Note: the PDK is modified. The flow below ran on ASAP7 with modified .lib files, in which the cells' delays, pin capacitances and power were randomly rescaled. The results are therefore not those of the original ASAP7. The other PDK files (.lef, .gds, wire RC) are unchanged.

<file path="src/rtl/seq_divider.sv">
// seq_divider: multi-cycle restoring radix-2 divider, one quotient bit per clock.
// Optional build macro SEQ_DIVIDER_SIGNED_EN switches to two's-complement operands
// (the core divides magnitudes; the quotient truncates toward zero and the
// remainder takes the dividend's sign). Without the macro everything is unsigned.
//
// Handshake: start is sampled only while the FSM is IDLE (ignored while busy).
// busy rises on the sampling edge and falls on the edge that raises done.
// done is a single-cycle pulse; out/rem/div_by_zero are valid with it and hold
// their values until the next completion. state_dbg mirrors the FSM state.
module seq_divider #(
  parameter int DATA_LEN = 32
) (
  input  logic                clk,
  input  logic                rstn,
  input  logic                start,
  input  logic [DATA_LEN-1:0] in1,
  input  logic [DATA_LEN-1:0] in2,
  output logic [DATA_LEN-1:0] out,
  output logic [DATA_LEN-1:0] rem,
  output logic                busy,
  output logic                done,
  output logic                div_by_zero,
  output logic [1:0]          state_dbg
);

  localparam int CW = (DATA_LEN > 2) ? $clog2(DATA_LEN) : 1;

  typedef enum logic [1:0] {
    IDLE   = 2'd0,
    CALC   = 2'd1,
    FINISH = 2'd2
  } state_t;

  state_t              state;
  logic [CW-1:0]       cnt;
  logic [DATA_LEN-1:0] dvd;   // dividend magnitude, shifted out MSB-first
  logic [DATA_LEN-1:0] dvs;   // divisor magnitude
  logic [DATA_LEN-1:0] acc;   // partial remainder (always < dvs)
  logic [DATA_LEN-1:0] quo;   // quotient magnitude, shifted in LSB-first

  // One extra bit on the trial remainder so a divisor with its MSB set
  // can never wrap the subtraction.
  logic [DATA_LEN:0]   acc_sh;
  logic [DATA_LEN:0]   acc_sub;
  logic                borrow;

  logic [DATA_LEN-1:0] mag1;
  logic [DATA_LEN-1:0] mag2;
  logic [DATA_LEN-1:0] q_fin;
  logic [DATA_LEN-1:0] r_fin;
  logic [DATA_LEN-1:0] dvd_orig;

`ifdef SEQ_DIVIDER_SIGNED_EN
  logic neg_q;  // quotient must be negated at the end
  logic neg_r;  // remainder (and original dividend) is negative

  // Operand magnitudes; the most-negative value maps onto itself, which is
  // exactly its unsigned magnitude.
  always_comb begin
    mag1 = in1[DATA_LEN-1] ? -in1 : in1;
    mag2 = in2[DATA_LEN-1] ? -in2 : in2;
  end

  // Re-apply signs to the magnitude results.
  always_comb begin
    q_fin    = neg_q ? -quo : quo;
    r_fin    = neg_r ? -acc : acc;
    dvd_orig = neg_r ? -dvd : dvd;
  end
`else
  // Unsigned: operands and results pass straight through.
  always_comb begin
    mag1     = in1;
    mag2     = in2;
    q_fin    = quo;
    r_fin    = acc;
    dvd_orig = dvd;
  end
`endif

  // One restoring step: shift in next dividend bit, trial-subtract divisor.
  always_comb begin
    acc_sh  = {acc, dvd[DATA_LEN-1]};
    acc_sub = acc_sh - {1'b0, dvs};
    borrow  = acc_sub[DATA_LEN];
  end

  assign state_dbg = state;

  // Control FSM plus datapath registers and registered outputs.
  always_ff @(posedge clk or negedge rstn) begin
    if (!rstn) begin
      state       <= IDLE;
      cnt         <= '0;
      dvd         <= '0;
      dvs         <= '0;
      acc         <= '0;
      quo         <= '0;
      out         <= '0;
      rem         <= '0;
      busy        <= 1'b0;
      done        <= 1'b0;
      div_by_zero <= 1'b0;
`ifdef SEQ_DIVIDER_SIGNED_EN
      neg_q       <= 1'b0;
      neg_r       <= 1'b0;
`endif
    end else begin
      done <= 1'b0;
      case (state)
        IDLE: begin
          if (start) begin
            dvd   <= mag1;
            dvs   <= mag2;
            acc   <= '0;
            quo   <= '0;
            cnt   <= '0;
            busy  <= 1'b1;
`ifdef SEQ_DIVIDER_SIGNED_EN
            neg_q <= in1[DATA_LEN-1] ^ in2[DATA_LEN-1];
            neg_r <= in1[DATA_LEN-1];
`endif
            // A zero divisor skips the iteration entirely.
            state <= (in2 == '0) ? FINISH : CALC;
          end
        end
        CALC: begin
          dvd <= {dvd[DATA_LEN-2:0], 1'b0};
          acc <= borrow ? acc_sh[DATA_LEN-1:0] : acc_sub[DATA_LEN-1:0];
          quo <= {quo[DATA_LEN-2:0], ~borrow};
          cnt <= cnt + CW'(1);
          if (cnt == CW'(DATA_LEN - 1)) state <= FINISH;
        end
        FINISH: begin
          // dvs is zero exactly when the latched divisor was zero.
          if (dvs == '0) begin
            out         <= '1;
            rem         <= dvd_orig;
            div_by_zero <= 1'b1;
          end else begin
            out         <= q_fin;
            rem         <= r_fin;
            div_by_zero <= 1'b0;
          end
          done  <= 1'b1;
          busy  <= 1'b0;
          state <= IDLE;
        end
        default: state <= IDLE;
      endcase
    end
  end

endmodule
</file>
<file path="config.mk">
export PLATFORM = asap7
export DESIGN_NAME = seq_divider
export DESIGN_NICKNAME = d
export VERILOG_FILES = /design/src/rtl/seq_divider.sv
export SDC_FILE = /design/constraint.sdc
export NUM_CORES = 1
export LEC_CHECK = 0
export ABC_AREA = 1
export BC_NLDM_LIB_FILES = /design/modified/asap7sc7p5t_AO_RVT_FF_nldm_211120.lib /design/modified/asap7sc7p5t_INVBUF_RVT_FF_nldm_220122.lib /design/modified/asap7sc7p5t_OA_RVT_FF_nldm_211120.lib /design/modified/asap7sc7p5t_SIMPLE_RVT_FF_nldm_211120.lib /design/modified/asap7sc7p5t_SEQ_RVT_FF_nldm_220123.lib
export BUFFER_PORTS_ARGS = -buffer_cell BUFx2_ASAP7_75t_R
export CORE_MARGIN = 1
export CORE_UTILIZATION = 50
export CORNER = BC
export DETAILED_ROUTE_END_ITERATION = 10
export PLACE_DENSITY_LB_ADDON = 0.15
export RECOVER_POWER = 100
export REMOVE_ABC_BUFFERS = 1
export SETUP_SLACK_MARGIN = 30.0
export SKIP_CTS_REPAIR_TIMING = 1
export SLEW_MARGIN = 40
export SYNTH_ARGS = -nofsm -noshare
export SYNTH_HDL_FRONTEND = slang
export SYNTH_SLANG_ARGS = --single-unit
</file>
<file path="constraint.sdc">
# times in ps, capacitances in fF
create_clock -name clk -period 430 [get_ports clk]
set_clock_uncertainty 15 [all_clocks]
set_input_delay 0 -clock clk [delete_from_list [all_inputs] [get_ports clk]]
set_output_delay 0 -clock clk [all_outputs]
set_load 5 [all_outputs]
</file>
<file path="asap7_excerpts/config.mk">
# Excerpt of asap7/config.mk
# A value set with ?= is a default, which the design's own settings replace.
export DONT_USE_CELLS          = *x1p*_ASAP7* *xp*_ASAP7*
export DONT_USE_CELLS          += SDF* ICG*
export MIN_ROUTING_LAYER       ?= M2
export MIN_CLK_ROUTING_LAYER   ?= M4
export MAX_ROUTING_LAYER       ?= M7
</file>
<file path="asap7_excerpts/tech.lef">
# Excerpt of asap7/lef/asap7_tech_1x_201209.lef
LAYER M2
  TYPE ROUTING ;
  DIRECTION HORIZONTAL ;
  WIDTH 0.018 ;
  PITCH 0.045 0.036 ;
END M2
LAYER M3
  TYPE ROUTING ;
  DIRECTION VERTICAL ;
  PITCH 0.036 ;
  WIDTH 0.018 ;
END M3
LAYER M4
  TYPE ROUTING ;
  DIRECTION HORIZONTAL ;
  PITCH 0.048 ;
  WIDTH 0.024 ;
END M4
LAYER M5
  TYPE ROUTING ;
  DIRECTION VERTICAL ;
  PITCH 0.048 ;
  WIDTH 0.024 ;
END M5
LAYER M6
  TYPE ROUTING ;
  DIRECTION HORIZONTAL ;
  PITCH 0.064 ;
  WIDTH 0.032 ;
END M6
LAYER M7
  TYPE ROUTING ;
  DIRECTION VERTICAL ;
  PITCH 0.064 ;
  WIDTH 0.032 ;
  TYPE ROUTING ;
  DIRECTION VERTICAL ;
END M7
# Excerpt of asap7/lef/asap7sc7p5t_28_R_1x_220121a.lef
SITE asap7sc7p5t
  CLASS CORE ;
  SIZE 0.054 BY 0.270 ;
END asap7sc7p5t
</file>
<file path="asap7_excerpts/setRC.tcl">
# Excerpt of asap7/setRC.tcl
# kohm/um and fF/um, for estimates until the routed wires are extracted.
set_layer_rc -layer M2 -resistance 4.62311E-02 -capacitance 1.84542E-01
set_layer_rc -layer M3 -resistance 3.63251E-02 -capacitance 1.53955E-01
set_layer_rc -layer M4 -resistance 2.03083E-02 -capacitance 1.89434E-01
set_layer_rc -layer M5 -resistance 1.93005E-02 -capacitance 1.71593E-01
set_layer_rc -layer M6 -resistance 1.18619E-02 -capacitance 1.76146E-01
set_layer_rc -layer M7 -resistance 1.25311E-02 -capacitance 1.47030E-01
set_wire_rc -signal -resistance 3.23151E-02 -capacitance 1.73323E-01
set_wire_rc -clock -resistance 5.13971E-02 -capacitance 1.44549E-01
</file>
<file path="asap7_excerpts/modified/cells.lib">
/* modified .lib: these are not the original PDK's values */
/* Excerpt of the modified library that the flow read. It holds, for a selection of cell families,
   the type with the most total area after synthesis (run 1). It also covers part of the worst setup
   path after synthesis (run 1). Delay tables are given for some arcs of that path, cut to the rows
   and columns near its slews and loads. Where several tables fit an arc's edges, the slowest sets
   its delay; tables that set no delay on this path are left out. The other tables are samples, cut
   to their first index points. Units and nominal conditions, the same in each file, are given once.
   Everything else is left out. */
/* /design/modified/asap7sc7p5t_AO_RVT_FF_nldm_211120.lib (modified) */
library (asap7sc7p5t_AO_RVT_FF_nldm_211120) {
  delay_model : table_lookup;
  capacitive_load_unit (1,ff);
  leakage_power_unit : "1pW";
  time_unit : "1ps";
  voltage_unit : "1V";
  nom_voltage : 0.77;
  lu_table_template (delay_template_7x7_x1) {
    variable_1 : input_net_transition;
    variable_2 : total_output_net_capacitance;
  }
  cell (AO21x1_ASAP7_75t_R) {
    area : 0.08748;
    leakage_power () {
      value : 60.6912;
    }
    pin (Y) {
      direction : output;
      function : "(A1 * A2) + (B)";
      timing () {
        related_pin : "A1";
        timing_sense : positive_unate;
        timing_type : combinational;
        cell_rise (delay_template_7x7_x1) {
          index_1 ("5, 10, 20");
          index_2 ("0.72, 1.44");
          values ( \
            "23.1343, 27.4021", \
            "24.7816, 29.0563", \
            "27.5089, 31.8619" \
          );
        }
      }
    }
    pin (A1) {
      direction : input;
      capacitance : 0.452606;
    }
    pin (A2) {
      direction : input;
      capacitance : 0.462946;
    }
    pin (B) {
      direction : input;
      capacitance : 0.463158;
    }
  }
}
/* /design/modified/asap7sc7p5t_INVBUF_RVT_FF_nldm_220122.lib (modified) */
library (asap7sc7p5t_INVBUF_RVT_FF_nldm_211120) {
  lu_table_template (delay_template_7x7_x1) {
    variable_1 : input_net_transition;
    variable_2 : total_output_net_capacitance;
  }
  cell (BUFx2_ASAP7_75t_R) {
    area : 0.0729;
    leakage_power () {
      value : 75.6714;
    }
    pin (Y) {
      direction : output;
      function : "A";
    }
    pin (A) {
      direction : input;
      capacitance : 0.478945;
    }
  }
  cell (BUFx3_ASAP7_75t_R) {
    area : 0.08748;
    pin (Y) {
      direction : output;
      function : "A";
      timing () {
        related_pin : "A";
        timing_sense : positive_unate;
        timing_type : combinational;
        cell_fall (delay_template_7x7_x1) {
          index_1 ("10, 20");
          index_2 ("5.76, 11.52");
          values ( \
            "30.9688, 39.1761", \
            "36.2452, 44.4744" \
          );
        }
      }
    }
    pin (A) {
      direction : input;
      capacitance : 0.575616;
    }
  }
  cell (INVx1_ASAP7_75t_R) {
    area : 0.04374;
    leakage_power () {
      value : 45.3365;
    }
    pin (Y) {
      direction : output;
      function : "!A";
      timing () {
        related_pin : "A";
        timing_sense : negative_unate;
        timing_type : combinational;
        cell_fall (delay_template_7x7_x1) {
          index_1 ("40, 80");
          index_2 ("0.72, 1.44, 2.88");
          values ( \
            "11.6888, 16.2709, 23.3679", \
            "14.5076, 20.6562, 30.0263" \
          );
        }
      }
    }
    pin (A) {
      direction : input;
      capacitance : 0.546973;
    }
  }
}
/* /design/modified/asap7sc7p5t_OA_RVT_FF_nldm_211120.lib (modified) */
library (asap7sc7p5t_OA_RVT_FF_nldm_211120) {
  lu_table_template (delay_template_7x7_x1) {
    variable_1 : input_net_transition;
    variable_2 : total_output_net_capacitance;
  }
  power_lut_template (power_template_7x7_x1) {
    variable_1 : input_transition_time;
    variable_2 : total_output_net_capacitance;
  }
  cell (OAI21x1_ASAP7_75t_R) {
    area : 0.11664;
    leakage_power () {
      value : 87.9116;
    }
    pin (Y) {
      direction : output;
      function : "(!A1 * !A2) + (!B)";
      timing () {
        related_pin : "A1";
        timing_sense : negative_unate;
        timing_type : combinational;
        cell_rise (delay_template_7x7_x1) {
          index_1 ("5, 10, 20, 40");
          index_2 ("0.72, 1.44, 2.88");
          values ( \
            "10.9025, 13.6423, 18.9432", \
            "13.0552, 15.752, 21.0692", \
            "16.6479, 19.9835, 25.6792", \
            "21.5332, 25.872, 33.1823" \
          );
        }
      }
      internal_power () {
        related_pin : "B";
        when : "(!A1 * A2)";
        rise_power (power_template_7x7_x1) {
          index_1 ("5, 10");
          index_2 ("0.72, 1.44");
          values ( \
            "0.457298, 0.46614", \
            "0.446704, 0.45204" \
          );
        }
      }
    }
    pin (A1) {
      direction : input;
      capacitance : 0.817879;
    }
    pin (A2) {
      direction : input;
      capacitance : 0.712087;
    }
    pin (B) {
      direction : input;
      capacitance : 0.910067;
    }
  }
}
/* /design/modified/asap7sc7p5t_SIMPLE_RVT_FF_nldm_211120.lib (modified) */
library (asap7sc7p5t_SIMPLE_RVT_FF_nldm_250407) {
  lu_table_template (delay_template_7x7) {
    variable_1 : input_net_transition;
    variable_2 : total_output_net_capacitance;
  }
  power_lut_template (power_template_7x7) {
    variable_1 : input_transition_time;
    variable_2 : total_output_net_capacitance;
  }
  cell (AND2x2_ASAP7_75t_R) {
    area : 0.08748;
    cell_leakage_power : 131.601;
    leakage_power () {
      value : 131.601;
    }
    pin (Y) {
      direction : output;
      function : "(A * B)";
      timing () {
        related_pin : "A";
        timing_sense : positive_unate;
        timing_type : combinational;
        cell_rise (delay_template_7x7) {
          index_1 ("5, 10");
          index_2 ("1.44, 2.88, 5.76");
          values ( \
            "16.7122, 19.5738, 24.5101", \
            "17.8277, 20.6866, 25.6164" \
          );
        }
      }
    }
    pin (A) {
      direction : input;
      capacitance : 0.412835;
    }
    pin (B) {
      direction : input;
      capacitance : 0.421218;
    }
  }
  cell (FAx1_ASAP7_75t_R) {
    area : 0.20412;
    pin (CON) {
      direction : output;
      function : "(!A * !B) + (!A * !CI) + (!B * !CI)";
      timing () {
        related_pin : "CI";
        timing_sense : negative_unate;
        timing_type : combinational;
        when : "(!A * B)";
        cell_rise (delay_template_7x7) {
          index_1 ("20, 40");
          index_2 ("0.72, 1.44");
          values ( \
            "22.4774, 27.3396", \
            "28.797, 34.7095" \
          );
        }
      }
    }
    pin (SN) {
      direction : output;
      function : "(A * B * !CI) + (A * !B * CI) + (!A * B * CI) + (!A * !B * !CI)";
    }
    pin (A) {
      direction : input;
      capacitance : 1.59376;
    }
    pin (B) {
      direction : input;
      capacitance : 1.74874;
    }
    pin (CI) {
      direction : input;
      capacitance : 1.28801;
    }
  }
  cell (MAJx2_ASAP7_75t_R) {
    area : 0.13122;
    cell_leakage_power : 152.24;
    leakage_power () {
      value : 152.24;
    }
    pin (Y) {
      direction : output;
      function : "(A * B) + (A * C) + (B * C)";
    }
    pin (A) {
      direction : input;
      capacitance : 0.514869;
    }
    pin (B) {
      direction : input;
      capacitance : 0.975546;
    }
    pin (C) {
      direction : input;
      capacitance : 0.840107;
    }
  }
  cell (NAND2x1_ASAP7_75t_R) {
    area : 0.08748;
    cell_leakage_power : 94.1994;
    leakage_power () {
      value : 94.1994;
    }
    pin (Y) {
      direction : output;
      function : "(!A) + (!B)";
      internal_power () {
        related_pin : "B";
        rise_power (power_template_7x7) {
          index_1 ("5, 10");
          index_2 ("0.72, 1.44");
          values ( \
            "0.416977, 0.455891", \
            "0.380308, 0.414069" \
          );
        }
      }
    }
    pin (A) {
      direction : input;
      capacitance : 0.766076;
    }
    pin (B) {
      direction : input;
      capacitance : 0.76719;
    }
  }
  cell (NAND2x2_ASAP7_75t_R) {
    area : 0.1458;
    pin (Y) {
      direction : output;
      function : "(!A) + (!B)";
      timing () {
        related_pin : "B";
        timing_sense : negative_unate;
        timing_type : combinational;
        cell_fall (delay_template_7x7) {
          index_1 ("10, 20, 40");
          index_2 ("1.44, 2.88, 5.76");
          values ( \
            "6.59026, 8.51526, 11.6726", \
            "7.97042, 10.5121, 14.5435", \
            "9.53178, 12.9277, 18.2833" \
          );
        }
      }
    }
    pin (A) {
      direction : input;
      capacitance : 1.49035;
    }
    pin (B) {
      direction : input;
      capacitance : 1.57745;
    }
  }
  cell (NOR2x1_ASAP7_75t_R) {
    area : 0.08748;
    cell_leakage_power : 38.0745;
    leakage_power () {
      value : 38.0745;
    }
    pin (Y) {
      direction : output;
      function : "(!A * !B)";
      timing () {
        related_pin : "B";
        timing_sense : negative_unate;
        timing_type : combinational;
        cell_fall (delay_template_7x7) {
          index_1 ("20, 40");
          index_2 ("0.72, 1.44, 2.88, 5.76");
          values ( \
            "10.6605, 13.8261, 18.8885, 27.2387", \
            "13.4506, 17.5654, 24.209, 34.5505" \
          );
        }
      }
    }
    pin (A) {
      direction : input;
      capacitance : 1.06765;
    }
    pin (B) {
      direction : input;
      capacitance : 1.08211;
    }
  }
  cell (OR4x1_ASAP7_75t_R) {
    area : 0.10206;
    cell_leakage_power : 53.9492;
    leakage_power () {
      value : 53.9492;
    }
    pin (Y) {
      direction : output;
      function : "(A) + (B) + (C) + (D)";
      timing () {
        related_pin : "A";
        timing_sense : positive_unate;
        timing_type : combinational;
        cell_rise (delay_template_7x7) {
          index_1 ("5, 10");
          index_2 ("0.72, 1.44, 2.88");
          values ( \
            "19.7354, 23.8103, 31.4523", \
            "22.5553, 26.635, 34.2994" \
          );
        }
      }
    }
    pin (A) {
      direction : input;
      capacitance : 0.525544;
    }
    pin (B) {
      direction : input;
      capacitance : 0.490916;
    }
    pin (C) {
      direction : input;
      capacitance : 0.489867;
    }
    pin (D) {
      direction : input;
      capacitance : 0.504354;
    }
  }
  cell (TIEHIx1_ASAP7_75t_R) {
    area : 0.04374;
    cell_leakage_power : 1.1243;
    leakage_power () {
      value : 1.1243;
    }
    pin (H) {
      direction : output;
      function : "1";
    }
  }
  cell (XNOR2x2_ASAP7_75t_R) {
    area : 0.16038;
    cell_leakage_power : 209.936;
    leakage_power () {
      value : 209.936;
    }
    pin (Y) {
      direction : output;
      function : "(A * B) + (!A * !B)";
      timing () {
        related_pin : "A";
        timing_sense : non_unate;
        timing_type : combinational;
        cell_rise (delay_template_7x7) {
          index_1 ("5, 10");
          index_2 ("1.44, 2.88");
          values ( \
            "23.6382, 26.2231", \
            "24.9554, 27.5464" \
          );
        }
      }
    }
    pin (A) {
      direction : input;
      capacitance : 0.703456;
    }
    pin (B) {
      direction : input;
      capacitance : 0.659321;
    }
  }
}
/* /design/modified/asap7sc7p5t_SEQ_RVT_FF_nldm_220123.lib (modified) */
library (asap7sc7p5t_SEQ_RVT_FF_nldm_220123) {
  lu_table_template (delay_template_7x7) {
    variable_1 : input_net_transition;
    variable_2 : total_output_net_capacitance;
  }
  power_lut_template (passive_power_template_7x1) {
    variable_1 : input_transition_time;
  }
  cell (DFFASRHQNx1_ASAP7_75t_R) {
    area : 0.37908;
    leakage_power () {
      value : 200.205;
    }
    pin (QN) {
      direction : output;
      function : "IQN";
      timing () {
        related_pin : "CLK";
        timing_sense : non_unate;
        timing_type : rising_edge;
        cell_fall (delay_template_7x7) {
          index_1 ("5, 10, 20");
          index_2 ("1.44, 2.88");
          values ( \
            "57.8302, 66.8619", \
            "60.0284, 69.0611", \
            "64.0267, 73.0717" \
          );
        }
      }
    }
    pin (CLK) {
      direction : input;
      capacitance : 0.387427;
      internal_power () {
        when : "(!D * !RESETN * !SETN * !QN)";
        rise_power (passive_power_template_7x1) {
          index_1 ("5, 10");
          values ( \
            "0.498405, 0.491193" \
          );
        }
      }
    }
    pin (D) {
      direction : input;
      capacitance : 0.48004;
    }
    pin (RESETN) {
      direction : input;
      capacitance : 0.61824;
    }
    pin (SETN) {
      direction : input;
      capacitance : 0.896634;
    }
    ff (IQN,IQNN) {
      clear : "!SETN";
      clocked_on : "CLK";
      next_state : "!D";
      preset : "!RESETN";
    }
  }
}
</file>
# results with the modified .lib
The excerpt's cells in the synthesized netlist (run 1)
- cells by type (cell ; count ; area of all instances (um^2)):
    DFFASRHQNx1 ; 202 ; 76.574
    NAND2x1 ; 437 ; 38.229
    OAI21x1 ; 117 ; 13.647
    INVx1 ; 282 ; 12.335
    AO21x1 ; 130 ; 11.372
    XNOR2x2 ; 41 ; 6.576
    NOR2x1 ; 63 ; 5.511
    BUFx2 ; 75 ; 5.468
    AND2x2 ; 51 ; 4.461
    BUFx3 ; 49 ; 4.287
    NAND2x2 ; 12 ; 1.750
    OR4x1 ; 8 ; 0.816
    MAJx2 ; 2 ; 0.262
    FAx1 ; 1 ; 0.204
    TIEHIx1 ; 1 ; 0.044
    types not in the excerpt (16) ; 216 ; 26.813
    total ; 1687 ; 208.348

Cell delays on the worst setup path before layout (run 1)
No wires, ideal clock.
- kind: register to register
- launch clock arrival: 0.0 ps
- arcs (cell ; timing arc ; transitions ; input transition (ps) ; output load (fF) ; arc delay (ps)):
    DFFASRHQNx1 ; CLK -> QN ; rise -> fall ; 0.0 ; 2.73 ; 63.8
    INVx1 ; A -> Y ; fall -> rise ; 37.3 ; 1.85 ; 20.6
    NOR2x1 ; B -> Y ; rise -> fall ; 25.3 ; 2.06 ; 17.2
    FAx1 ; CI -> CON ; fall -> rise ; 26.0 ; 1.31 ; 28.6
    INVx1 ; A -> Y ; rise -> fall ; 46.9 ; 1.51 ; 17.4
    OAI21x1 ; A1 -> Y ; fall -> rise ; 21.8 ; 1.43 ; 20.5
    NAND2x1 ; B -> Y ; rise -> fall ; 25.0 ; 0.77 ; 8.4
    NAND2x1 ; B -> Y ; fall -> rise ; 10.9 ; 2.19 ; 12.8
    NAND2x1 ; B -> Y ; rise -> fall ; 19.3 ; 0.77 ; 7.9
    NAND2x1 ; B -> Y ; fall -> rise ; 10.0 ; 3.00 ; 14.8
    NAND2x2 ; B -> Y ; rise -> fall ; 24.0 ; 3.59 ; 12.1
    NAND2x2 ; B -> Y ; fall -> rise ; 15.7 ; 2.34 ; 11.2
    NAND2x2 ; B -> Y ; rise -> fall ; 14.1 ; 3.63 ; 10.3
    BUFx3 ; A -> Y ; fall -> fall ; 16.1 ; 10.09 ; 40.4
    NAND3x1 ; A -> Y ; fall -> rise ; 33.8 ; 0.77 ; 14.4
    NAND2x1 ; B -> Y ; rise -> fall ; 23.6 ; 0.81 ; 8.4
    OAI21x1 ; A1 -> Y ; fall -> rise ; 11.6 ; 0.48 ; 12.7
- arrival time: 321.3 ps
- data required time: 393.0 ps
- slack: 71.7 ps

# results with the modified .lib
==> flow_summary.ini, run 1 <==
[logic_synthesis]
async_flop_share = 1.00
syn_area_per_cell_um2 = 0.124
yosys.area.top_type_share = 0.368
postSynthCellCount = 1687
yosys.area.top_type = DFFASRHQNx1
synth-main-ff-cell = DFFASRHQNx1
synth.area.top_cells = DFFASRHQNx1 (37%), NAND2x1 (18%), OAI21x1 (6.6%)
synthTopCellsByCount = NAND2x1 (437), INVx1 (282), DFFASRHQNx1 (202)
netlist_area_um2 = 208
yosysMostFrequentCell = NAND2x1
synth_warnings = 1
ys_seq_area_frac = 0.368
synth.distinct_cells = 31
ys_ff_latch = 202

[die]
rows = 75
die-area_um2 = 502
initial_utilization = 0.505
fp.dieH_um = 22.4
core_um2 = 412
fp.dieW_um = 22.4
pin_count = 136

[sta]
worst_pin_slew_ps = 347
fin_crit_sh = 0.949
holdWs_ps = 8.31
finalHoldViolCount = 0
setup_violations = 0
slew_headroom = -0.0831
rsz0062_at_grt = no
period_minus_slack_ps = 408
fmax_ghz = 2.45
drv_slew = 59
fin_tns_setup_ps = 0

[clock_tree]
cts.sinks = 202
cts_root_buf = BUFx4
cts_buffer_depth = 3
htreeDepth = 1
cts_buffers = 27
cts_tree = built
path_clk_slew_ps = 20
clk_latency_ps = 136

[critical_path]
ff2ff_path_depth = 6
rrSetupSlack_ps = 22
worstPathMaxFanout = 52
critPathRequiredTime_ps = 524
crit_type = reg2reg
r2r_end = rem[5]$_DFFE_PN0P_
crit_arrival_ps = 502
start_kind = flip-flop
endpoint_kind = flip-flop
r2r-start = state_dbg[1]$_DFFE_PN0P_

[global_route]
grt_max_degree = 78
grt_remaining_overflow = 0
grt_pass1_vias = 13000
grt_pass1_wl_um = 6900
grt_use_total = 0.105

[final_layout]
diodes = 0
layout.nets = 2392
final_cell_area_um2 = 258
layout-drive-gt1-share = 0.321
area_growth_pct = 23.7

[drt]
wl_per_cell_um = 1.95
via_per_inst = 6.45
dr.pass1.iters = 4
vias = 16100
route.antenna.remaining_nets = 0
drc = 0
drt_iter0_drc = 226
routed_wl_um = 4870

[power]
p_total_mw = 7.26
power_density_nw_per_um2 = 28200
p_leak_nw = 151
ir_drop_uv = 9340

[hold_path]
hold-path-cell-count = 8
hp-class = in2reg
holdCritStartpoint = in1[4]
min_to = dvd[4]$_DFFE_PN0P_

[placed_design]
numPortBuffers = 135
hpwlAfterDp_um = 3250
dpl_cell_area_um2 = 222
gp_congestion = 0.594

[flow_run]
cap_violations = 0

[run_status]
failed_checks = slew limit
status = finished, violations left
[cells by family (layout without fill, tap and decap cells)]
| family | after synthesis | count (layout) | share of synthesized area |
|---|---|---|---|
| simple gates | 683 | 683 | 0.315 |
| buf+inv | 434 | 888 | 0.121 |
| compound gates | 316 | 316 | 0.157 |
| flops | 202 | 202 | 0.368 |
| xor+xnor | 48 | 48 | 0.0370 |
| fa+ha+maj | 3 | 3 | 0.00224 |
| other cells | 1 | 202 | 0.000210 |
[worst max-delay path, stage by stage (launching register included)]
cell and delay (ps):
DFFASRHQNx1 93, BUFx6f 64, NOR2x1 23, INVx1 52, BUFx6f 63, AO21x1 46, OAI21x1 11
[how the worst max path moves through the flow]
stage,from,endpoint,slack (ps),cells past startpoint
finish,state_dbg[1]$_DFFE_PN0P_,rem[5]$_DFFE_PN0P_,22,6
global route,dvs[0]$_DFFE_PN0P_,acc[29]$_DFFE_PN0P_,15,15
CTS,state_dbg[0]$_DFFE_PN0P_,state_dbg[0],17,3
detailed placement,state_dbg[1]$_DFFE_PN0P_,q_fin[17]$_DFFE_PN0P_,39,6
global placement,dvs[0]$_DFFE_PN0P_,acc[24]$_DFFE_PN0P_,45,15
floorplan,state_dbg[0]$_DFFE_PN0P_,div_by_zero$_DFFE_PN0P_,-321,5
[registers in the layout, indices dropped and copies added, names as in the netlist]
register / cells
acc: 32
dvd: 32
dvs: 32
out: 32
q_fin: 32
rem: 32
cnt: 5
state_dbg: 2
busy: 1
div_by_zero: 1
done: 1
[cell usage in the layout, fill, tap and decap left out]
cell type	count
OAI22x1	2
NAND3x1	68
DFFASRHQNx1	202
NAND2x1	437
XNOR2x2	41
XOR2x2	6
NOR2x1	64
NAND2x2	12
BUFx8	32
OR4x1	8
AND4x1	10
INVx4	3
XNOR2x1	1
BUFx2	527
BUFx4	4
INVx2	7
AO22x1	1
AND2x2	51
BUFx12f	2
AO21x1	130
FAx1	1
BUFx4f	2
MAJx2	2
BUFx6f	8
BUFx3	15
INVx6	1
INVx3	2
OAI21x1	117
AND3x1	33
INVx1	283
BUFx12	2
AO32x1	32
OA21x2	34
TIEHIx1	202
[cell type report]
cell class                 instances  area [um2]
clock buffer                      44        6.88
timing repair buffer             548        41.2
multi-input combinational       1050         106
tap                              150        4.37
fill                            2291         155
clock inverter                     3       0.277
inverter                         293        13.0
sequential                       202        76.6
tie                              202        8.84
[stage by stage]
| stage | cells | worst slack, ps | util |
|---|---|---|---|
| after floorplan | 1747 | -321 | - |
| after global placement | 2056 | 45.1 | 0.539 |
| after detailed placement | 2058 | 39.1 | 0.539 |
| after CTS | 2105 | 16.6 | 0.557 |
| after global routing | 2492 | 15.1 | 0.625 |
| final | 2492 | 22.0 | 0.625 |
[layer usage]
metal	wire length [um]	global-route usage
M7	0	0
M6	0	0
M5	109	0.0182
M4	425	0.0182
M3	2490	0.215
M2	1840	0.262
[report_power, final]
part	internal (mW)	switching (mW)	leakage, nW
Clock	0.664	0.232	5.39
Combinational	2.72	1.93	123
Sequential	1.49	0.223	23.2
Total	4.87	2.39	151
Power figures use the tool's default switching activity.
==> run 2, diff against run 1 <==
PLACE_DENSITY = 0.66   (was not set)
PLACE_DENSITY_LB_ADDON = not set   (was 0.15)
# results with the modified .lib
==> flow_summary.ini, run 2 (synthesis results as in run 1) <==
[drt]
route.antenna.remaining_nets = 0
dr.pass1.iters = 4
drc = 0
vias = 16300
wl_per_cell_um = 2.03
drt_iter0_drc = 235
routed_wl_um = 5040
via_per_inst = 6.53

[die]
initial_utilization = 0.505
rows = 75
die-area_um2 = 502
pin_count = 136
core_um2 = 412
fp.dieW_um = 22.4
fp.dieH_um = 22.4

[final_layout]
fin_util = 0.627
area_growth_pct = 24.1
layout.nets = 2388
layout-drive-gt1-share = 0.320
mostFrequentLayoutCells = BUFx2 (526), NAND2x1 (441), INVx1 (281)
layout_commonest_cell = BUFx2
n_fill_cell = 2296
diodes = 0

[global_route]
grt_pass1_wl_um = 7060
grtUsagem2 = 0.262
m3_usage = 0.224
grt_max_degree = 67
grt_util_m4 = 0.0190
grt_pass1_vias = 13300
grt_remaining_overflow = 0
grt_use_total = 0.108
busiest_layer = M2

[clock_tree]
path_clk_slew_ps = 20
cts_buffers = 26
htreeDepth = 1
clk_latency_ps = 134
cts_root_buf = BUFx4
cts_tree = built
cts.sinks = 202
cts_buffer_depth = 3

[power]
p_switching_mw = 2.42
p_sw_frac = 0.330
ir_drop_uv = 8530
p_leak_nw = 152
p_comb_frac = 0.634
power_density_nw_per_um2 = 28400
intPower_mw = 4.92
clockPowerShare = 0.134
seqPwrFrac = 0.232
p_total_mw = 7.34

[critical_path]
path_cells = BUFx6f > NOR2x1 > INVx2 > BUFx16f > BUFx16f > AO21x1 > OAI21x1
max_stage_delay_ps = 80
path_buf_inv = 4
crit_arrival_ps = 498
worstPathMaxFanout = 48
crit_type = reg2reg
cpMaxStageDelayCell = DFFASRHQNx1
start_kind = flip-flop
critPathRequiredTime_ps = 523
path_common_cell = BUFx16f
endpoint_kind = flip-flop
critPathTopFamily = buffers and inverters

[sta]
worst_pin_slew_ps = 262
drv_slew = 0
fin_crit_sh = 0.941
fin_ws_ps = 25.4
fmax_ghz = 2.47
finalHoldViolCount = 0
rsz0062_at_grt = no
holdWs_ps = 9.32
slew_headroom = 0.182
period_minus_slack_ps = 405
setup_violations = 0

[flow_run]
cap_violations = 0

[placed_design]
dpl_worst_slack_ps = -2.46
gp_congestion = 0.593
numPortBuffers = 135
hpwlAfterDp_um = 3290

[run_status]
status = finished clean

[hold_path]
hp-class = in2reg
==> run 2: layout make-up <==
class | instances | area (um2) | area share
clock buffers | 47 | 7.79 | 0.0301
clock inverters | 1 | 0.0729 | 0.000282
multi-input cells | 1054 | 107 | 0.414
tie cells | 202 | 8.84 | 0.0342
repair buffers | 541 | 41.0 | 0.159
flip-flops and latches | 202 | 76.6 | 0.296
well taps | 150 | 4.37 | 0.0169
inverters | 293 | 13.0 | 0.0504
==> run 2: path summary, 6_finish.rpt <==
kind / startpoint / end / slack (ps) / cells past startpoint
worst min register to register: q_fin[31]$_DFFE_PN0P_ / q_fin[31]$_DFFE_PN0P_ / 37 / 1
worst min-delay path: in1[7] / dvd[7]$_DFFE_PN0P_ / 9 / 8
max in group asynchronous: rstn / out[3]$_DFFE_PN0P_ / 148 / 9
worst max-delay path: state_dbg[1]$_DFFE_PN0P_ / rem[26]$_DFFE_PN0P_ / 25 / 7
worst max register to register: state_dbg[1]$_DFFE_PN0P_ / rem[26]$_DFFE_PN0P_ / 25 / 7
min in group asynchronous: rstn / dvs[26]$_DFFE_PN0P_ / 36 / 8
==> run 2: power by group through the flow <==
stage / Combinational [mW] / Sequential (mW) / Clock (mW)
floorplan: 3.66 / 1.71 / 0
global placement: 4.19 / 1.73 / 0
detailed placement: 4.21 / 1.73 / 0
CTS: 4.22 / 1.70 / 0.992
global route: 4.83 / 1.72 / 1.02
finish: 4.65 / 1.70 / 0.984
==> run 2: worst min-delay path, cell delays in order <==
cell and delay, ps:
BUFx2 17, BUFx2 22, BUFx2 22, BUFx2 22, BUFx2 22, AO21x1 27
BUFx2 22, OA21x2 23
==> run 2: routing by layer <==
layer / vias to the layer above / routed length [um]
M7: - / 0
M5: 2 / 131
M2: 9027 / 1860
M4: 115 / 445
M3: 893 / 2610
M6: 0 / 0
M1: 6230 / -
==> run 2: stage by stage <==
step	instances	setup TNS [ps]	instance area (um2)
final	2490	0	259
after global placement	2051	0	222
after global routing	2490	0	259
after detailed placement	2051	-2.67	222
after floorplan	1747	-33383	205
after CTS	2099	-47.3	230
==> run 3, diff against run 2 <==
CORE_UTILIZATION = 40   (was 50)
GPL_ROUTABILITY_DRIVEN = 0   (was not set)
PLACE_DENSITY = 0.55   (was 0.66)
# results with the modified .lib
==> flow_summary.ini, run 3 (synthesis results as in run 1) <==
[critical_path]
crit_arrival_ps = 466
crit_type = reg2reg
endpoint_kind = flip-flop
ff2ff_path_depth = 15
start_kind = flip-flop
critPathRequiredTime_ps = 499
worstPathMaxFanout = 15

[global_route]
grt_pass1_wl_um = 7160
grt_remaining_overflow = 0
grt_use_total = 0.0906
grt_pass1_vias = 12900
grt_max_degree = 85

[final_layout]
layout.nets = 2271
area_growth_pct = 19.3
final_cell_area_um2 = 248
mostFrequentLayoutCells = NAND2x1 (439), BUFx2 (420), INVx1 (282)
layout_commonest_cell = NAND2x1
diodes = 0
n_fill_cell = 2906
layout-drive-gt1-share = 0.280

[clock_tree]
cts.sinks = 202
cts_root_buf = BUFx8
path_clk_slew_ps = 20
htreeDepth = 1
clk_latency_ps = 109
cts_buffer_depth = 3
cts_buffers = 14
cts_tree = built

[sta]
holdWs_ps = 2.36
fin_crit_sh = 0.925
fmax_ghz = 2.51
period_minus_slack_ps = 398
slew_headroom = 0.255
rsz0062_at_grt = yes
worst_pin_slew_ps = 238
setup_violations = 0
finalHoldViolCount = 0
drv_slew = 0

[die]
fp.dieW_um = 24.8
fp.dieH_um = 24.8
initial_utilization = 0.403
rows = 84
die-area_um2 = 616
pin_count = 136
core_um2 = 517

[placed_design]
numPortBuffers = 135
hpwlAfterDp_um = 3460
dpl_cell_area_um2 = 222

[drt]
dr.pass1.iters = 4
wl_per_cell_um = 2.04
drc = 0
routed_wl_um = 4860
route.antenna.remaining_nets = 0
vias = 15400
drt_iter0_drc = 215
via_per_inst = 6.46

[hold_path]
hold-path-cell-count = 7
hp-class = in2reg

[power]
p_leak_nw = 146
power_density_nw_per_um2 = 28600
ir_drop_uv = 9610
p_total_mw = 7.11

[run_status]
status = finished clean

[flow_run]
cap_violations = 0
run 3: worst paths after layout:
kind                                          to  slack (ps)                   from
min                          dvs[15]$_DFFE_PN0P_           2                in2[15]
max                          acc[24]$_DFFE_PN0P_          32    dvd[31]$_DFFE_PN0P_
max in group asynchronous     cnt[1]$_DFFE_PN0P_          54                   rstn
max reg2reg                  acc[24]$_DFFE_PN0P_          32    dvd[31]$_DFFE_PN0P_
min reg2reg                q_fin[31]$_DFFE_PN0P_          36  q_fin[31]$_DFFE_PN0P_
min in group asynchronous     out[5]$_DFFE_PN0P_           8                   rstn
run 3: stage by stage:
stage,utilization,setup TNS (ps),setup slack (ps),instances
final,0.481,0,32.3,2379
after global routing,0.481,0,14.9,2379
after CTS,0.441,0,16.8,2095
after detailed placement,0.430,0,26.6,2071
after global placement,0.430,0,32.3,2071
after floorplan,-,-33383,-321,1747
run 3: final cells by class:
| cell class | instances | area [um2] | area share |
|---|---|---|---|
| clock inverter | 5 | 0.365 | 0.00147 |
| tap | 168 | 4.90 | 0.0197 |
| inverter | 293 | 13.0 | 0.0525 |
| tie | 202 | 8.84 | 0.0356 |
| timing repair buffer | 439 | 33.2 | 0.134 |
| sequential | 202 | 76.6 | 0.308 |
| clock buffer | 19 | 5.03 | 0.0202 |
| multi-input combinational | 1051 | 107 | 0.429 |
run 3: routing by layer:
metal / vias up / share of wire / global-route usage / wire length [um]
M7: - / 0 / 0 / 0
M6: 0 / 0 / 0 / 0
M5: 0 / 0.017 / 0.00991 / 83
M4: 82 / 0.070 / 0.0165 / 342
M3: 671 / 0.49 / 0.185 / 2400
M2: 8641 / 0.42 / 0.228 / 2030
M1: 5981 / - / - / -
run 3: critical path: stages, from the launching register on:
cell and delay [ps]:
DFFASRHQNx1 71, INVx1 19, NOR2x1 21, FAx1 24, INVx1 20, OAI21x1 16
NAND2x1 11, NAND2x1 12, NAND2x1 10, NAND2x1 11, NAND2x1 19, NAND3x1 17
BUFx4f 44, NAND3x1 24, NAND2x1 9, OAI21x1 18
run 3: power breakdown:
part | leakage [nW] | internal [mW] | switching (mW)
Sequential | 23.2 | 1.49 | 0.225
Combinational | 118 | 2.68 | 1.96
Clock | 4.65 | 0.530 | 0.229
